**src/rtl/usr_pkg.sv**
```systemverilog
// Shared types for the universal shift register: operation modes and
// burst FSM states.
package usr_pkg;

  localparam int USR_MODE_W = 3;

  typedef enum logic [USR_MODE_W-1:0] {
    M_HOLD  = 3'd0,
    M_SHR   = 3'd1,
    M_SHL   = 3'd2,
    M_LOAD  = 3'd3,
    M_ROTR  = 3'd4,
    M_ROTL  = 3'd5,
    M_ASHR  = 3'd6,
    M_CLEAR = 3'd7
  } usr_mode_e;

  typedef enum logic [1:0] {
    S_IDLE = 2'd0,
    S_BUSY = 2'd1,
    S_DONE = 2'd2
  } usr_state_e;

  // Only shifts and rotates can be repeated as a burst.
  function automatic logic is_burst_mode(usr_mode_e m);
    return m inside {M_SHR, M_SHL, M_ROTR, M_ROTL, M_ASHR};
  endfunction

endpackage

```
**src/rtl/usr_burst_ctrl.sv**
```systemverilog
// Burst sequencer: tracks remaining steps and tells the datapath
// when and which operation to apply each cycle.
module usr_burst_ctrl
  import usr_pkg::*;
#(
  parameter int WIDTH = 8,
  parameter int CW    = $clog2(WIDTH + 1)
) (
  input  logic          clk,
  input  logic          rst,
  input  usr_mode_e     mode,
  input  logic          start,
  input  logic [CW-1:0] count,
  output logic          step_en,
  output usr_mode_e     step_mode,
  output logic          busy,
  output logic          done
);

  localparam logic [CW-1:0] CMAX = CW'(WIDTH);
  localparam logic [CW-1:0] ONE  = CW'(1);

  usr_state_e    state;
  usr_mode_e     mode_q;
  logic [CW-1:0] rem_q;
  logic [CW-1:0] cnt_sat;
  logic          burst_req;

  assign cnt_sat   = (count > CMAX) ? CMAX : count;
  assign burst_req = (state != S_BUSY) && start
                   && is_burst_mode(mode);

  always_comb begin
    step_en   = 1'b1;
    step_mode = mode;
    if (state == S_BUSY) begin
      step_mode = mode_q;
    end else if (burst_req) begin
      step_en = (cnt_sat != '0);
    end
  end

  // rem_q holds the steps still owed, including the one taken this cycle.
  always_ff @(posedge clk) begin
    if (rst) begin
      state  <= S_IDLE;
      mode_q <= M_HOLD;
      rem_q  <= '0;
      busy   <= 1'b0;
      done   <= 1'b0;
    end else begin
      unique case (state)
        S_BUSY: begin
          if (rem_q == ONE) begin
            state <= S_DONE;
            rem_q <= '0;
            busy  <= 1'b0;
            done  <= 1'b1;
          end else begin
            rem_q <= rem_q - ONE;
          end
        end
        default: begin
          if (burst_req) begin
            mode_q <= mode;
            if (cnt_sat > ONE) begin
              state <= S_BUSY;
              rem_q <= cnt_sat - ONE;
              busy  <= 1'b1;
              done  <= 1'b0;
            end else begin
              state <= S_DONE;
              rem_q <= '0;
              busy  <= 1'b0;
              done  <= 1'b1;
            end
          end else begin
            state <= S_IDLE;
            rem_q <= '0;
            busy  <= 1'b0;
            done  <= 1'b0;
          end
        end
      endcase
    end
  end

endmodule

```
**src/rtl/univ_shift_reg_p.sv**
```systemverilog
// Universal shift register with multi-step bursts.
// Define USR_PARITY_EN to add a registered parity output.
module univ_shift_reg_p
  import usr_pkg::*;
#(
  parameter int WIDTH = 8,
  parameter int CW    = $clog2(WIDTH + 1)
) (
  input  logic             clk,
  input  logic             rst,
  input  logic [2:0]       mode,
  input  logic [WIDTH-1:0] data_in,
  input  logic             msb_in,
  input  logic             lsb_in,
  input  logic             start,
  input  logic [CW-1:0]    count,
  output logic [WIDTH-1:0] data_out,
  output logic             msb_out,
  output logic             lsb_out,
  output logic             busy,
  output logic             done
`ifdef USR_PARITY_EN
  ,
  output logic             parity
`endif
);

  usr_mode_e        mode_e;
  usr_mode_e        step_mode;
  logic             step_en;
  logic [WIDTH-1:0] q;
  logic [WIDTH-1:0] d_next;

  assign mode_e = usr_mode_e'(mode);

  usr_burst_ctrl #(
    .WIDTH(WIDTH),
    .CW   (CW)
  ) u_ctrl (
    .clk      (clk),
    .rst      (rst),
    .mode     (mode_e),
    .start    (start),
    .count    (count),
    .step_en  (step_en),
    .step_mode(step_mode),
    .busy     (busy),
    .done     (done)
  );

  always_comb begin
    d_next = q;
    if (step_en) begin
      unique case (step_mode)
        M_HOLD:  d_next = q;
        M_SHR:   d_next = {msb_in, q[WIDTH-1:1]};
        M_SHL:   d_next = {q[WIDTH-2:0], lsb_in};
        M_LOAD:  d_next = data_in;
        M_ROTR:  d_next = {q[0], q[WIDTH-1:1]};
        M_ROTL:  d_next = {q[WIDTH-2:0], q[WIDTH-1]};
        M_ASHR:  d_next = {q[WIDTH-1], q[WIDTH-1:1]};
        M_CLEAR: d_next = '0;
      endcase
    end
  end

  always_ff @(posedge clk) begin
    if (rst) q <= '0;
    else     q <= d_next;
  end

`ifdef USR_PARITY_EN
  always_ff @(posedge clk) begin
    if (rst) parity <= 1'b0;
    else     parity <= ^d_next;
  end
`endif

  assign data_out = q;
  assign msb_out  = q[WIDTH-1];
  assign lsb_out  = q[0];

endmodule

```
**config.mk**
```make
export PLATFORM = asap7
export DESIGN_NAME = univ_shift_reg_p
export DESIGN_NICKNAME = d
export VERILOG_FILES = /design/src/rtl/usr_pkg.sv /design/src/rtl/usr_burst_ctrl.sv /design/src/rtl/univ_shift_reg_p.sv
export SDC_FILE = /design/constraint.sdc
export NUM_CORES = 1
export LEC_CHECK = 0
export BUFFER_PORTS_ARGS = -buffer_cell BUFx2_ASAP7_75t_R
export CORE_ASPECT_RATIO = 1.75
export CORE_UTILIZATION = 35
export CORNER = TC
export DETAILED_ROUTE_END_ITERATION = 16
export PLACE_DENSITY = 0.56
export SETUP_SLACK_MARGIN = 20.0
export SLEW_MARGIN = 10
export SYNTH_ARGS = -nofsm -noshare
export SYNTH_HDL_FRONTEND = slang
export SYNTH_SLANG_ARGS = --single-unit
export TNS_END_PERCENT = 10
```
**constraint.sdc**
```tcl
# times in ps, capacitances in fF
create_clock -name clk -period 400 [get_ports clk]
set_input_delay 40 -clock clk [delete_from_list [all_inputs] [get_ports clk]]
set_output_delay 40 -clock clk [all_outputs]
set_load 3 [all_outputs]
```
Word level (Yosys, flattened, before mapping)
Index checks and enable logic that the tools add are counted.

Register bits after elaboration: 19. Latch bits: 0. Bits in writable memories: 0. Bits in read-only memories: 0. Input bits: 20. Output and inout port bits: 12. Logic and storage cells: 59. Memories: 0.

Add/subtract/negate cells: 2. Multiply operators: 0. Div/mod/pow operators: 0. Magnitude comparators: 2. Equal/unequal tests: 16. Shifts and indexed selects: 0. Mux-type cells: 21. Bitwise logic cells: 3. Reductions and logical operators: 8.

Operators with widths (number): case mux 8 bit (7 select lines) (1); equality test 3 bit, second input constant (7); two-way mux 4 bit (5); two-way mux 1 bit (10); equality test 3 x 2 -> 1 bit, second input constant (3); two-way mux 2 bit (4); subtractor 4 x 1 -> 4 bit, second input constant (2); equality test 3 x 1 -> 1 bit, second input constant (2); nonzero test 5 bit (1); equality test 4 x 1 -> 1 bit, second input constant (1); greater-than comparator 4 x 1 -> 1 bit, second input constant (1); greater-than comparator 4 bit, second input constant (1); AND reduction 2 bit (2); nonzero test 4 bit (1); zero test 3 bit (1); two-way mux 3 bit (1); inverter 1 bit (3); AND reduction 3 bit (1); equality test 2 x 1 -> 1 bit, second input constant (1); logical AND 1 bit (2); inequality test 2 x 1 -> 1 bit, second input constant (1); inequality test 2 bit, second input constant (1).

Depth between registers and ports, before layout
Gate-level depths: netlist (run 1).

Depth in word-level cells: 6. Depth in mapped cells: 9. Depth with buffers taken out: 6.

Hierarchy
Synthesis (run 1) repeated with hierarchy kept, for this count alone.

Cells, all modules: 164. Area total of the unflattened synthesis: 19.421 um2.

By module, submodules not included: univ_shift_reg_p (instances 1, cells each 103, area each 11.664 um2, seq. area each 2.333 um2); usr_burst_ctrl (instances 1, cells each 61, area each 7.757 um2, seq. area each 2.624 um2).

Worst setup path before layout (run 1)
OpenSTA, ideal clock, no wires.

Kind: reg-to-reg. From: register u_ctrl.busy (netlist name). To: register q[7] (netlist: data_out[7]). Library setup time: 20.2 ps. Arrival time: 261.1 ps. Data required time: 379.8 ps. Path slack: 118.8 ps. Stages on the path, launching flop included: 8. Path buffers: 1. Clock period less this slack: 281.2 ps. Cells stage by stage: DFFHQNx1 INVx3 NAND2x1 AND4x2 AO22x2 BUFx4f OR2x2 OA211x2.

RTL lines: end signal: assignment (line univ_shift_reg_p.sv:69) `else q <= d_next;`; end: declaration (line univ_shift_reg_p.sv:31) `logic [WIDTH-1:0] q;`.

Final worst setup path (run 1)
From: register u_ctrl.state[1]. To: register q[5] (netlist: data_out[5]).

Longest elaborated chain between the ends: 6. Elaborated cells between the ends (all ways): 18. Those cells by class: eq/ne: 9; mux: 4; bitwise: 1; reduce/logical: 4.

RTL lines: start: declaration (line usr_burst_ctrl.sv:23) `usr_state_e state;`; start signal: assignment (line usr_burst_ctrl.sv:46) `state <= S_IDLE;`; start signal: assignment (line usr_burst_ctrl.sv:55) `state <= S_DONE;`; start signal: assignment (line usr_burst_ctrl.sv:67) `state <= S_BUSY;`; parallel branches: the longest is 6 deep, another holds case mux 8 bit (7 select lines).

Several ways; the timed one is not identified. A chain may end at the register's enable or synchronous reset.

==> flow_summary.yaml, run 1 <==
timing:
  slew_headroom_pct: 68.1
  fin_ws_ps: 85.6
  fin_crit_ps: 314
  fmax_ghz: 3.18
  worst_pin_slew_ps: 102
  hold_viol: 0
  setup_viol: 0
  finalMaxSlewViolations: 0
  holdWs_ps: 16.8
  min_period_over_period_pct: 78.6
  rsz0062_at_grt: "false"
  skew_ps: 5.19
  setup_tns_ps: 0
yosys:
  synthCells: 148
  async_reset_ff_share_pct: 0
  ys_warn_count: 1
  synth.avg_cell_area_sq_um: 0.120
  synth_top_area_share_pct: 27.8
  synth_comb_area_leader: "compound AO/OA/AOI/OAI gates"
  synth_area_sq_um: 17.8
  synth-simple-area-share_pct: 23.2
  seq_area_frac_synth_pct: 27.8
  synth.ff_latch_count: 17
  synth-compound-area-share_pct: 34.3
  yosysUniqueCellTypes: 31
  synthAdderAreaFrac_pct: 0
  synth-xor-area-share_pct: 3.60
  synthFlopType: "DFFHQNx1"
  synth_nets: 168
  synth_area_leaders: "DFFHQNx1 (28%), AO21x1 (6.9%), AOI21x1 (5.9%), OA222x2 (5.9%), INVx1 (5.6%)"
  synth.largest_area_cell: "DFFHQNx1"
global_routing:
  track_usage_pct: 5.71
  grt_pass1_wl_um: 612
  grt_max_degree: 12
  gr-total-overflow: 0
  grt_pass1_vias: 1326
detailed_routing:
  highest_layer: "M5"
  via_per_inst: 5.79
  drt_first_pass_iters: 3
  drt_wl_total_um: 383
  m2_length_um: 133
  m3WireLength_um: 199
  wl_m4_um: 39
  drtIter0Drc: 26
  wl_per_cell_um: 1.56
  ant_nets: 0
  route.vias.total: 1419
  drc: 0
clock_network:
  cts_buffer_depth: 2
  ctsResizeCount: 0
  holdBufCountCts: 0
  cts_made_buffers: 3
  cts.sinks: 17
  post_cts.repair.setup_buffers: 0
  htree_num_levels: 1
  clk_pin_slew_ps: 33
  clk_latency_ps: 48
  cts_tree: "done"
  cts-root-buf: "BUFx2"
floorplan:
  die_area_sq_um: 84.6
  fp.dieW_um: 7.40
  initial_core_util_pct: 36.3
  die_h_um: 11.4
  io_pins: 32
  core-area_sq_um: 49.1
  num_rows: 34
layout:
  final_cell_mix: "BUFx2 (34), INVx1 (23), DFFHQNx1 (17), AO21x1 (14), AOI21x1 (9)"
  fin_util_pct: 44.8
  syn2layout_area_growth_pct: 23.3
  nNetsFinal: 198
  antenna_cells: 0
  drive_above_1_share_pct: 43.5
  final_common_cell: "BUFx2"
  finalNonFillerCells: 245
worst_setup_path:
  r2r_slack_ps: 86
  critPathArrivalTime_ps: 348
  timing.rr.end: "data_out[5]"
  crit_path_start_kind: "flop"
  reg2reg_depth: 5
  r2r_start: "u_ctrl.state[1]"
  cp-startpoint: "u_ctrl.state[1]"
  end_kind: "flop"
  required_ps: 434
  crit_fanout: 9
  crit_type: "reg2reg"
placement:
  dp.final_hpwl_um: 321
  portBuffers: 31
  place_inst: 241
  finalWeightedCongestion: 0.503
  dp_slack_ps: 87.7
flow_run:
  drv_cap: 0
hold_path:
  hp-class: "in2reg"
  whs_endpoint: "u_ctrl.state[1]"
  hold_path_startpoint: "rst"
  hold_depth: 2
status:
  status: "complete, no violations"
power:
  power.density_nw_per_um2: 8320
  ir_drop_mv: 3.94
  power_leakage_nw: 17.6
==> worst max-delay path, stage by stage, from the launching register on <==
cell and delay [ps]:
DFFHQNx1 95, NAND2x1 57, AO21x1 36, AOI211x1 49, OA222x2 51, AOI21x1 12
==> layer usage <==
layer  global-route usage, %  vias up
M4                      2.53       12
M3                      12.0       73
M6                         0        0
M7                         0        -
M2                      11.2      748
M5                      1.98        0
M1                         -      586
==> stage by stage <==
step                      area, sq um  total power [mW]
final                            22.0             0.183
after global routing             22.0             0.189
after global placement           21.3             0.134
after floorplan                  17.8             0.123
after CTS                        22.0             0.184
after detailed placement         21.3             0.135
==> flip-flops by register name (all words and copies together) (netlist names) <==
| name | flops |
|---|---|
| u_ctrl.mode_q | 3 |
| u_ctrl.rem_q | 4 |
| u_ctrl.busy | 1 |
| data_out | 8 |
| u_ctrl.state | 1 |
==> how the worst max path moves through the flow <==
stage | endpoint | slack (ps) | cells after the start
2_1_floorplan | data_out[7] | 119 | 7
4_1_cts | data_out[6] | 89 | 5
6_report | data_out[5] | 86 | 5
3_5_place_dp | data_out[6] | 88 | 5
5_1_grt | data_out[5] | 73 | 5
3_3_place_gp | data_out[7] | 95 | 5
==> where the power goes <==
group	switching (mW)	internal [mW]	total [mW]
Clock	0.0183	0.0325	0.0508
Combinational	0.0332	0.0323	0.0655
Sequential	0.00729	0.0593	0.0666
Total	0.0588	0.124	0.183
==> kinds of logic (layout without fill, tap and decap cells) <==
logic type	after synthesis	after routing
AOI/OAI and AO/OA	52	52
xor gates and xnor gates	4	4
buffers and inverters	31	60
DFF	17	17
and+or+nand+nor	44	44
==> cell type report <==
cell class / count / area, sq um
Fill cell: 276 / 27.1
Inverter: 25 / 1.22
Timing Repair Buffer: 31 / 2.26
Multi-Input combinational cell: 100 / 10.9
Sequential cell: 17 / 4.96
Tap cell: 68 / 1.98
Clock buffer: 4 / 0.656
==> cells in the mapped netlist, drive strengths merged (2+ instances only) <==
| cell | n |
|---|---|
| AND2 | 7 |
| AND3 | 8 |
| AND4 | 6 |
| AO21 | 14 |
| AO32 | 3 |
| AOI21 | 9 |
| BUF | 6 |
| DFFHQN | 17 |
| INV | 25 |
| NAND2 | 7 |
| NOR2 | 4 |
| NOR3 | 2 |
| OA21 | 7 |
| OA211 | 7 |
| OA222 | 6 |
| OAI21 | 2 |
| OR2 | 5 |
| OR3 | 3 |
| OR4 | 2 |
| XNOR2 | 3 |
(Power assumes the default switching activity.)
==> inputs of run 2 (changes only) <==
PLACE_DENSITY = 0.58   (was 0.56)
clock period = 270 ps   (was 400 ps; I/O delays follow)
==> run 2 against run 1 <==
Die area stayed put; largest cell class unchanged; clock-buffer cell count is the same; setup slack got worse by 73 ps; cell count increased by 5.3%; routed wire length increased by 6.5%; non-clock buffer count up 13; sequential power increased by 46%; largest power group is now combinational cells; critical path type unchanged; via count rose by 3.7%.
==> flow_summary.yaml, run 2 (synthesis gave the netlist of run 1 again) <==
worst_setup_path:
  crit_type: "reg2reg"
  critPathSlowestCell: "DFFHQNx1"
  cp_cell_sequence: "BUFx6f -> INVx8 -> OA21x2 -> OR2x6 -> BUFx6f -> AND4x1 -> OR4x1 -> OA211x2"
  timing.rr.end: "data_out[7]"
  required_ps: 318
  critPathArrivalTime_ps: 305
  r2r_slack_ps: 13
  crit_fanout: 5
  r2r_start: "u_ctrl.state[1]"
  crit_path_start_kind: "flop"
  end_kind: "flop"
  critPathBufInv: 3
  reg2reg_depth: 8
  critPathMaxStageDelay_ps: 63
  crit_top_cell: "BUFx6f"
  crit_family: "simple AND/OR/NAND/NOR gates"
  crit_cells: 8
power:
  share_comb_of_total_power_pct: 42.7
  finalPower_mw: 0.261
  ir_drop_mv: 4.06
  p_int_mw: 0.173
  p_clk_share_pct: 20.0
  power.density_nw_per_um2: 11300
  power_leakage_nw: 19.4
  netSwitchingPower_mw: 0.0884
  power_switching_share_pct: 33.8
  seqPwrFrac_pct: 37.3
layout:
  fillers: 279
  syn2layout_area_growth_pct: 30.2
  final_cell_mix: "BUFx2 (35), INVx1 (23), DFFHQNx1 (17), AO21x1 (14)"
  antenna_cells: 0
  fin_area_sq_um: 23.2
  fin_util_pct: 47.3
  final_common_cell: "BUFx2"
  nNetsFinal: 211
  drive_above_1_share_pct: 48.4
  largest_reg_flops: 8
floorplan:
  io_pins: 32
  die_h_um: 11.4
  num_rows: 34
  core-area_sq_um: 49.1
  fp.dieW_um: 7.40
  die_area_sq_um: 84.6
  initial_core_util_pct: 36.3
detailed_routing:
  wl_per_cell_um: 1.58
  drc: 0
  wl_m4_um: 33
  m2_length_um: 124
  m3WireLength_um: 236
  drt_wl_total_um: 408
  route.vias.total: 1471
  ant_nets: 0
  via_per_inst: 5.70
  drtIter0Drc: 29
  drt_first_pass_iters: 2
global_routing:
  grt_max_degree: 11
  grt_pass1_wl_um: 658
  track_usage_pct: 6.11
  grt_pass1_vias: 1492
  gr-total-overflow: 0
timing:
  fin_crit_ps: 257
  fmax_ghz: 3.89
  hold_viol: 0
  slew_headroom_pct: 78.2
  min_period_over_period_pct: 95.3
  worst_pin_slew_ps: 69.6
  setup_viol: 0
  finalMaxSlewViolations: 0
  skew_ps: 4.34
  rsz0062_at_grt: "true"
placement:
  portBuffers: 31
  dp.final_hpwl_um: 335
  finalWeightedCongestion: 0.511
  postPlaceCellArea_sq_um: 22.1
clock_network:
  cts.sinks: 17
  htree_num_levels: 1
  cts-root-buf: "BUFx2"
  clk_latency_ps: 46
  clk_pin_slew_ps: 33
  holdBufCountCts: 0
  cts_made_buffers: 3
  cts_tree: "done"
  cts_buffer_depth: 2
hold_path:
  hp-class: "in2reg"
  whs_endpoint: "u_ctrl.state[1]"
  hold_path_startpoint: "rst"
  hold_depth: 2
status:
  status: "complete, no violations"
flow_run:
  drv_cap: 0
[run 2: timing repair]
action / CTS / global route
cloned: 1 / 0
setup buffers: 4 / 1
pin swaps: 9 / 1
gates resized for setup: 2 / 0
endpoints found under the setup margin: 8 / 8
[run 2: power groups by stage]
stage	registers [mW]	logic (mW)	clock network, mW
after floorplan	0.0992	0.0838	0
after global placement	0.101	0.104	0
after detailed placement	0.101	0.105	0
after CTS	0.0975	0.111	0.0536
after global routing	0.0981	0.116	0.0550
final	0.0974	0.112	0.0523
[run 2: stage by stage]
step	cells	setup WS (ps)	setup TNS (ps)	hold WS [ps]
after global routing	258	8.33	0	1.79
after CTS	257	15.1	0	0.986
final	258	12.6	0	1.22
after floorplan	148	-11.0	-18.0	46.4
after global placement	248	4.93	0	56.6
after detailed placement	248	0.118	0	56.8
[run 2: worst max-delay path by stage]
stage	from	endpoint	slack (ps)
after floorplan	u_ctrl.busy	data_out[0]	-11
after global placement	u_ctrl.busy	data_out[5]	5
after detailed placement	u_ctrl.busy	data_out[5]	0.1
after CTS	u_ctrl.state[1]	data_out[7]	15
after global routing	u_ctrl.state[1]	data_out[7]	8
final	u_ctrl.state[1]	data_out[7]	13
[run 2: final cells by class]
type | instances | area [sq um] | area share (%)
Clock buffer | 4 | 0.423 | 1.82
Inverter | 25 | 1.22 | 5.28
Multi-Input combinational cell | 100 | 11.1 | 47.7
Sequential cell | 17 | 4.96 | 21.4
Tap cell | 68 | 1.98 | 8.54
Timing Repair Buffer | 44 | 3.56 | 15.3
[run 2: per-layer routing]
metal | share of wire, % | vias up | track usage, %
M1 | - | 612 | -
M2 | 30 | 779 | 10.4
M3 | 58 | 66 | 14.5
M4 | 8.1 | 14 | 2.22
M5 | 3.4 | 0 | 1.94
M6 | 0 | 0 | 0
M7 | 0 | - | 0
==> inputs of run 3 (changes only) <==
REMOVE_ABC_BUFFERS = 1   (was default)
==> run 3 against run 2 <==
Clock skew fell by 0.98 ps; largest cell class unchanged; clock power barely moved; global-route usage fell by 0.16 points; critical path depth fell by 2; via count fell by 1.2%; non-clock buffer count did not move; routed wire length fell by 2.5%; highest routed layer unchanged.
==> flow_summary.yaml, run 3 (synthesis gave the netlist of run 1 again) <==
hold_path:
  hold_depth: 2
  whs_endpoint: "u_ctrl.state[1]"
  hp-class: "in2reg"
  hold_path_startpoint: "rst"
global_routing:
  track_usage_pct: 5.95
  grt_pass1_vias: 1450
  grt_pass1_wl_um: 654
  grt_max_degree: 11
  gr-total-overflow: 0
worst_setup_path:
  r2r_slack_ps: 12
  reg2reg_depth: 6
  critPathBufInv: 1
  cp_cell_sequence: "BUFx3 -> OA21x2 -> AO21x1 -> OA211x2 -> OR4x1 -> OA211x2"
  crit_path_start_kind: "flop"
  crit_family: "compound AO/OA/AOI/OAI gates"
  critPathArrivalTime_ps: 304
  r2r_start: "u_ctrl.busy"
  crit_fanout: 3
  critPathSlowestCell: "DFFHQNx1"
  required_ps: 317
  critPathMaxStageDelay_ps: 69
  crit_top_cell: "OA211x2"
  timing.rr.end: "data_out[7]"
  end_kind: "flop"
  crit_type: "reg2reg"
clock_network:
  cts_buffer_depth: 2
  cts-root-buf: "BUFx2"
  cts_tree: "done"
  htree_num_levels: 1
  clk_latency_ps: 45
  holdBufCountCts: 0
  cts_made_buffers: 3
  clk_pin_slew_ps: 32
  cts.sinks: 17
power:
  power_leakage_nw: 19.7
  finalPower_mw: 0.262
  ir_drop_mv: 4.57
  power.density_nw_per_um2: 11200
floorplan:
  core-area_sq_um: 49.1
  fp.dieW_um: 7.40
  die_area_sq_um: 84.6
  die_h_um: 11.4
  initial_core_util_pct: 36.3
  io_pins: 32
  num_rows: 34
layout:
  nNetsFinal: 211
  drive_above_1_share_pct: 50.0
  syn2layout_area_growth_pct: 30.9
  final_common_cell: "BUFx2"
  largest_reg_flops: 8
  fillers: 280
  finalNonFillerCells: 258
  antenna_cells: 0
  fin_util_pct: 47.6
  multi_input_area_sq_um: 11.2
  final_cell_mix: "BUFx2 (34), INVx1 (23), DFFHQNx1 (17), AO21x1 (12)"
  fin_area_sq_um: 23.3
  regArea_sq_um: 4.96
timing:
  finalMaxSlewViolations: 0
  setup_viol: 0
  skew_ps: 3.35
  fin_ws_ps: 12.3
  fin_crit_ps: 258
  min_period_over_period_pct: 95.4
  hold_viol: 0
  rsz0062_at_grt: "true"
  holdWs_ps: 5.65
  setup_tns_ps: 0
  slew_headroom_pct: 78.3
  worst_pin_slew_ps: 69.5
  fmax_ghz: 3.88
flow_run:
  drv_cap: 0
placement:
  dp_slack_ps: 2.33
  finalWeightedCongestion: 0.522
  place_inst: 251
  dp.final_hpwl_um: 328
  portBuffers: 31
  postPlaceCellArea_sq_um: 22.3
detailed_routing:
  drt_first_pass_iters: 2
  route.vias.total: 1453
  drc: 0
  wl_per_cell_um: 1.54
  drt_wl_total_um: 398
  via_per_inst: 5.63
  drtIter0Drc: 19
  ant_nets: 0
status:
  status: "complete, no violations"
## run 3: report_power, final
group	internal [mW]	switching (mW)
clock	0.0270	0.0252
combinational	0.0584	0.0542
sequential	0.0879	0.00906
total	0.173	0.0885
## run 3: how the worst max path moves through the flow
stage | from | cells past startpoint | endpoint
after floorplan | u_ctrl.state[1] | 5 | data_out[7]
after global placement | u_ctrl.busy | 6 | data_out[5]
after detailed placement | u_ctrl.busy | 6 | data_out[6]
after CTS | u_ctrl.busy | 7 | data_out[6]
after global routing | u_ctrl.busy | 7 | data_out[6]
final | u_ctrl.busy | 6 | data_out[7]
## run 3: layout make-up
| class | count | area share, % |
|---|---|---|
| multi-input combinational | 100 | 47.8 |
| sequential | 17 | 21.2 |
| clock buffer | 4 | 1.81 |
| tap | 68 | 8.49 |
| timing repair buffer | 44 | 15.4 |
| inverter | 25 | 5.25 |
## run 3: what timing repair did
action                                  CTS  global route
cloned                                    0             0
setup buffers                             3             0
pin swaps                                11             2
endpoints found under the setup margin    8             8
gates resized for setup                   9             0
## run 3: layer usage
layer,vias to the layer above,track usage [%],routed length [um]
M5,0,1.98,12
M1,612,-,-
M2,781,11.5,141
M6,0,0,0
M3,48,13.0,215
M7,-,0,0
M4,12,2.17,28
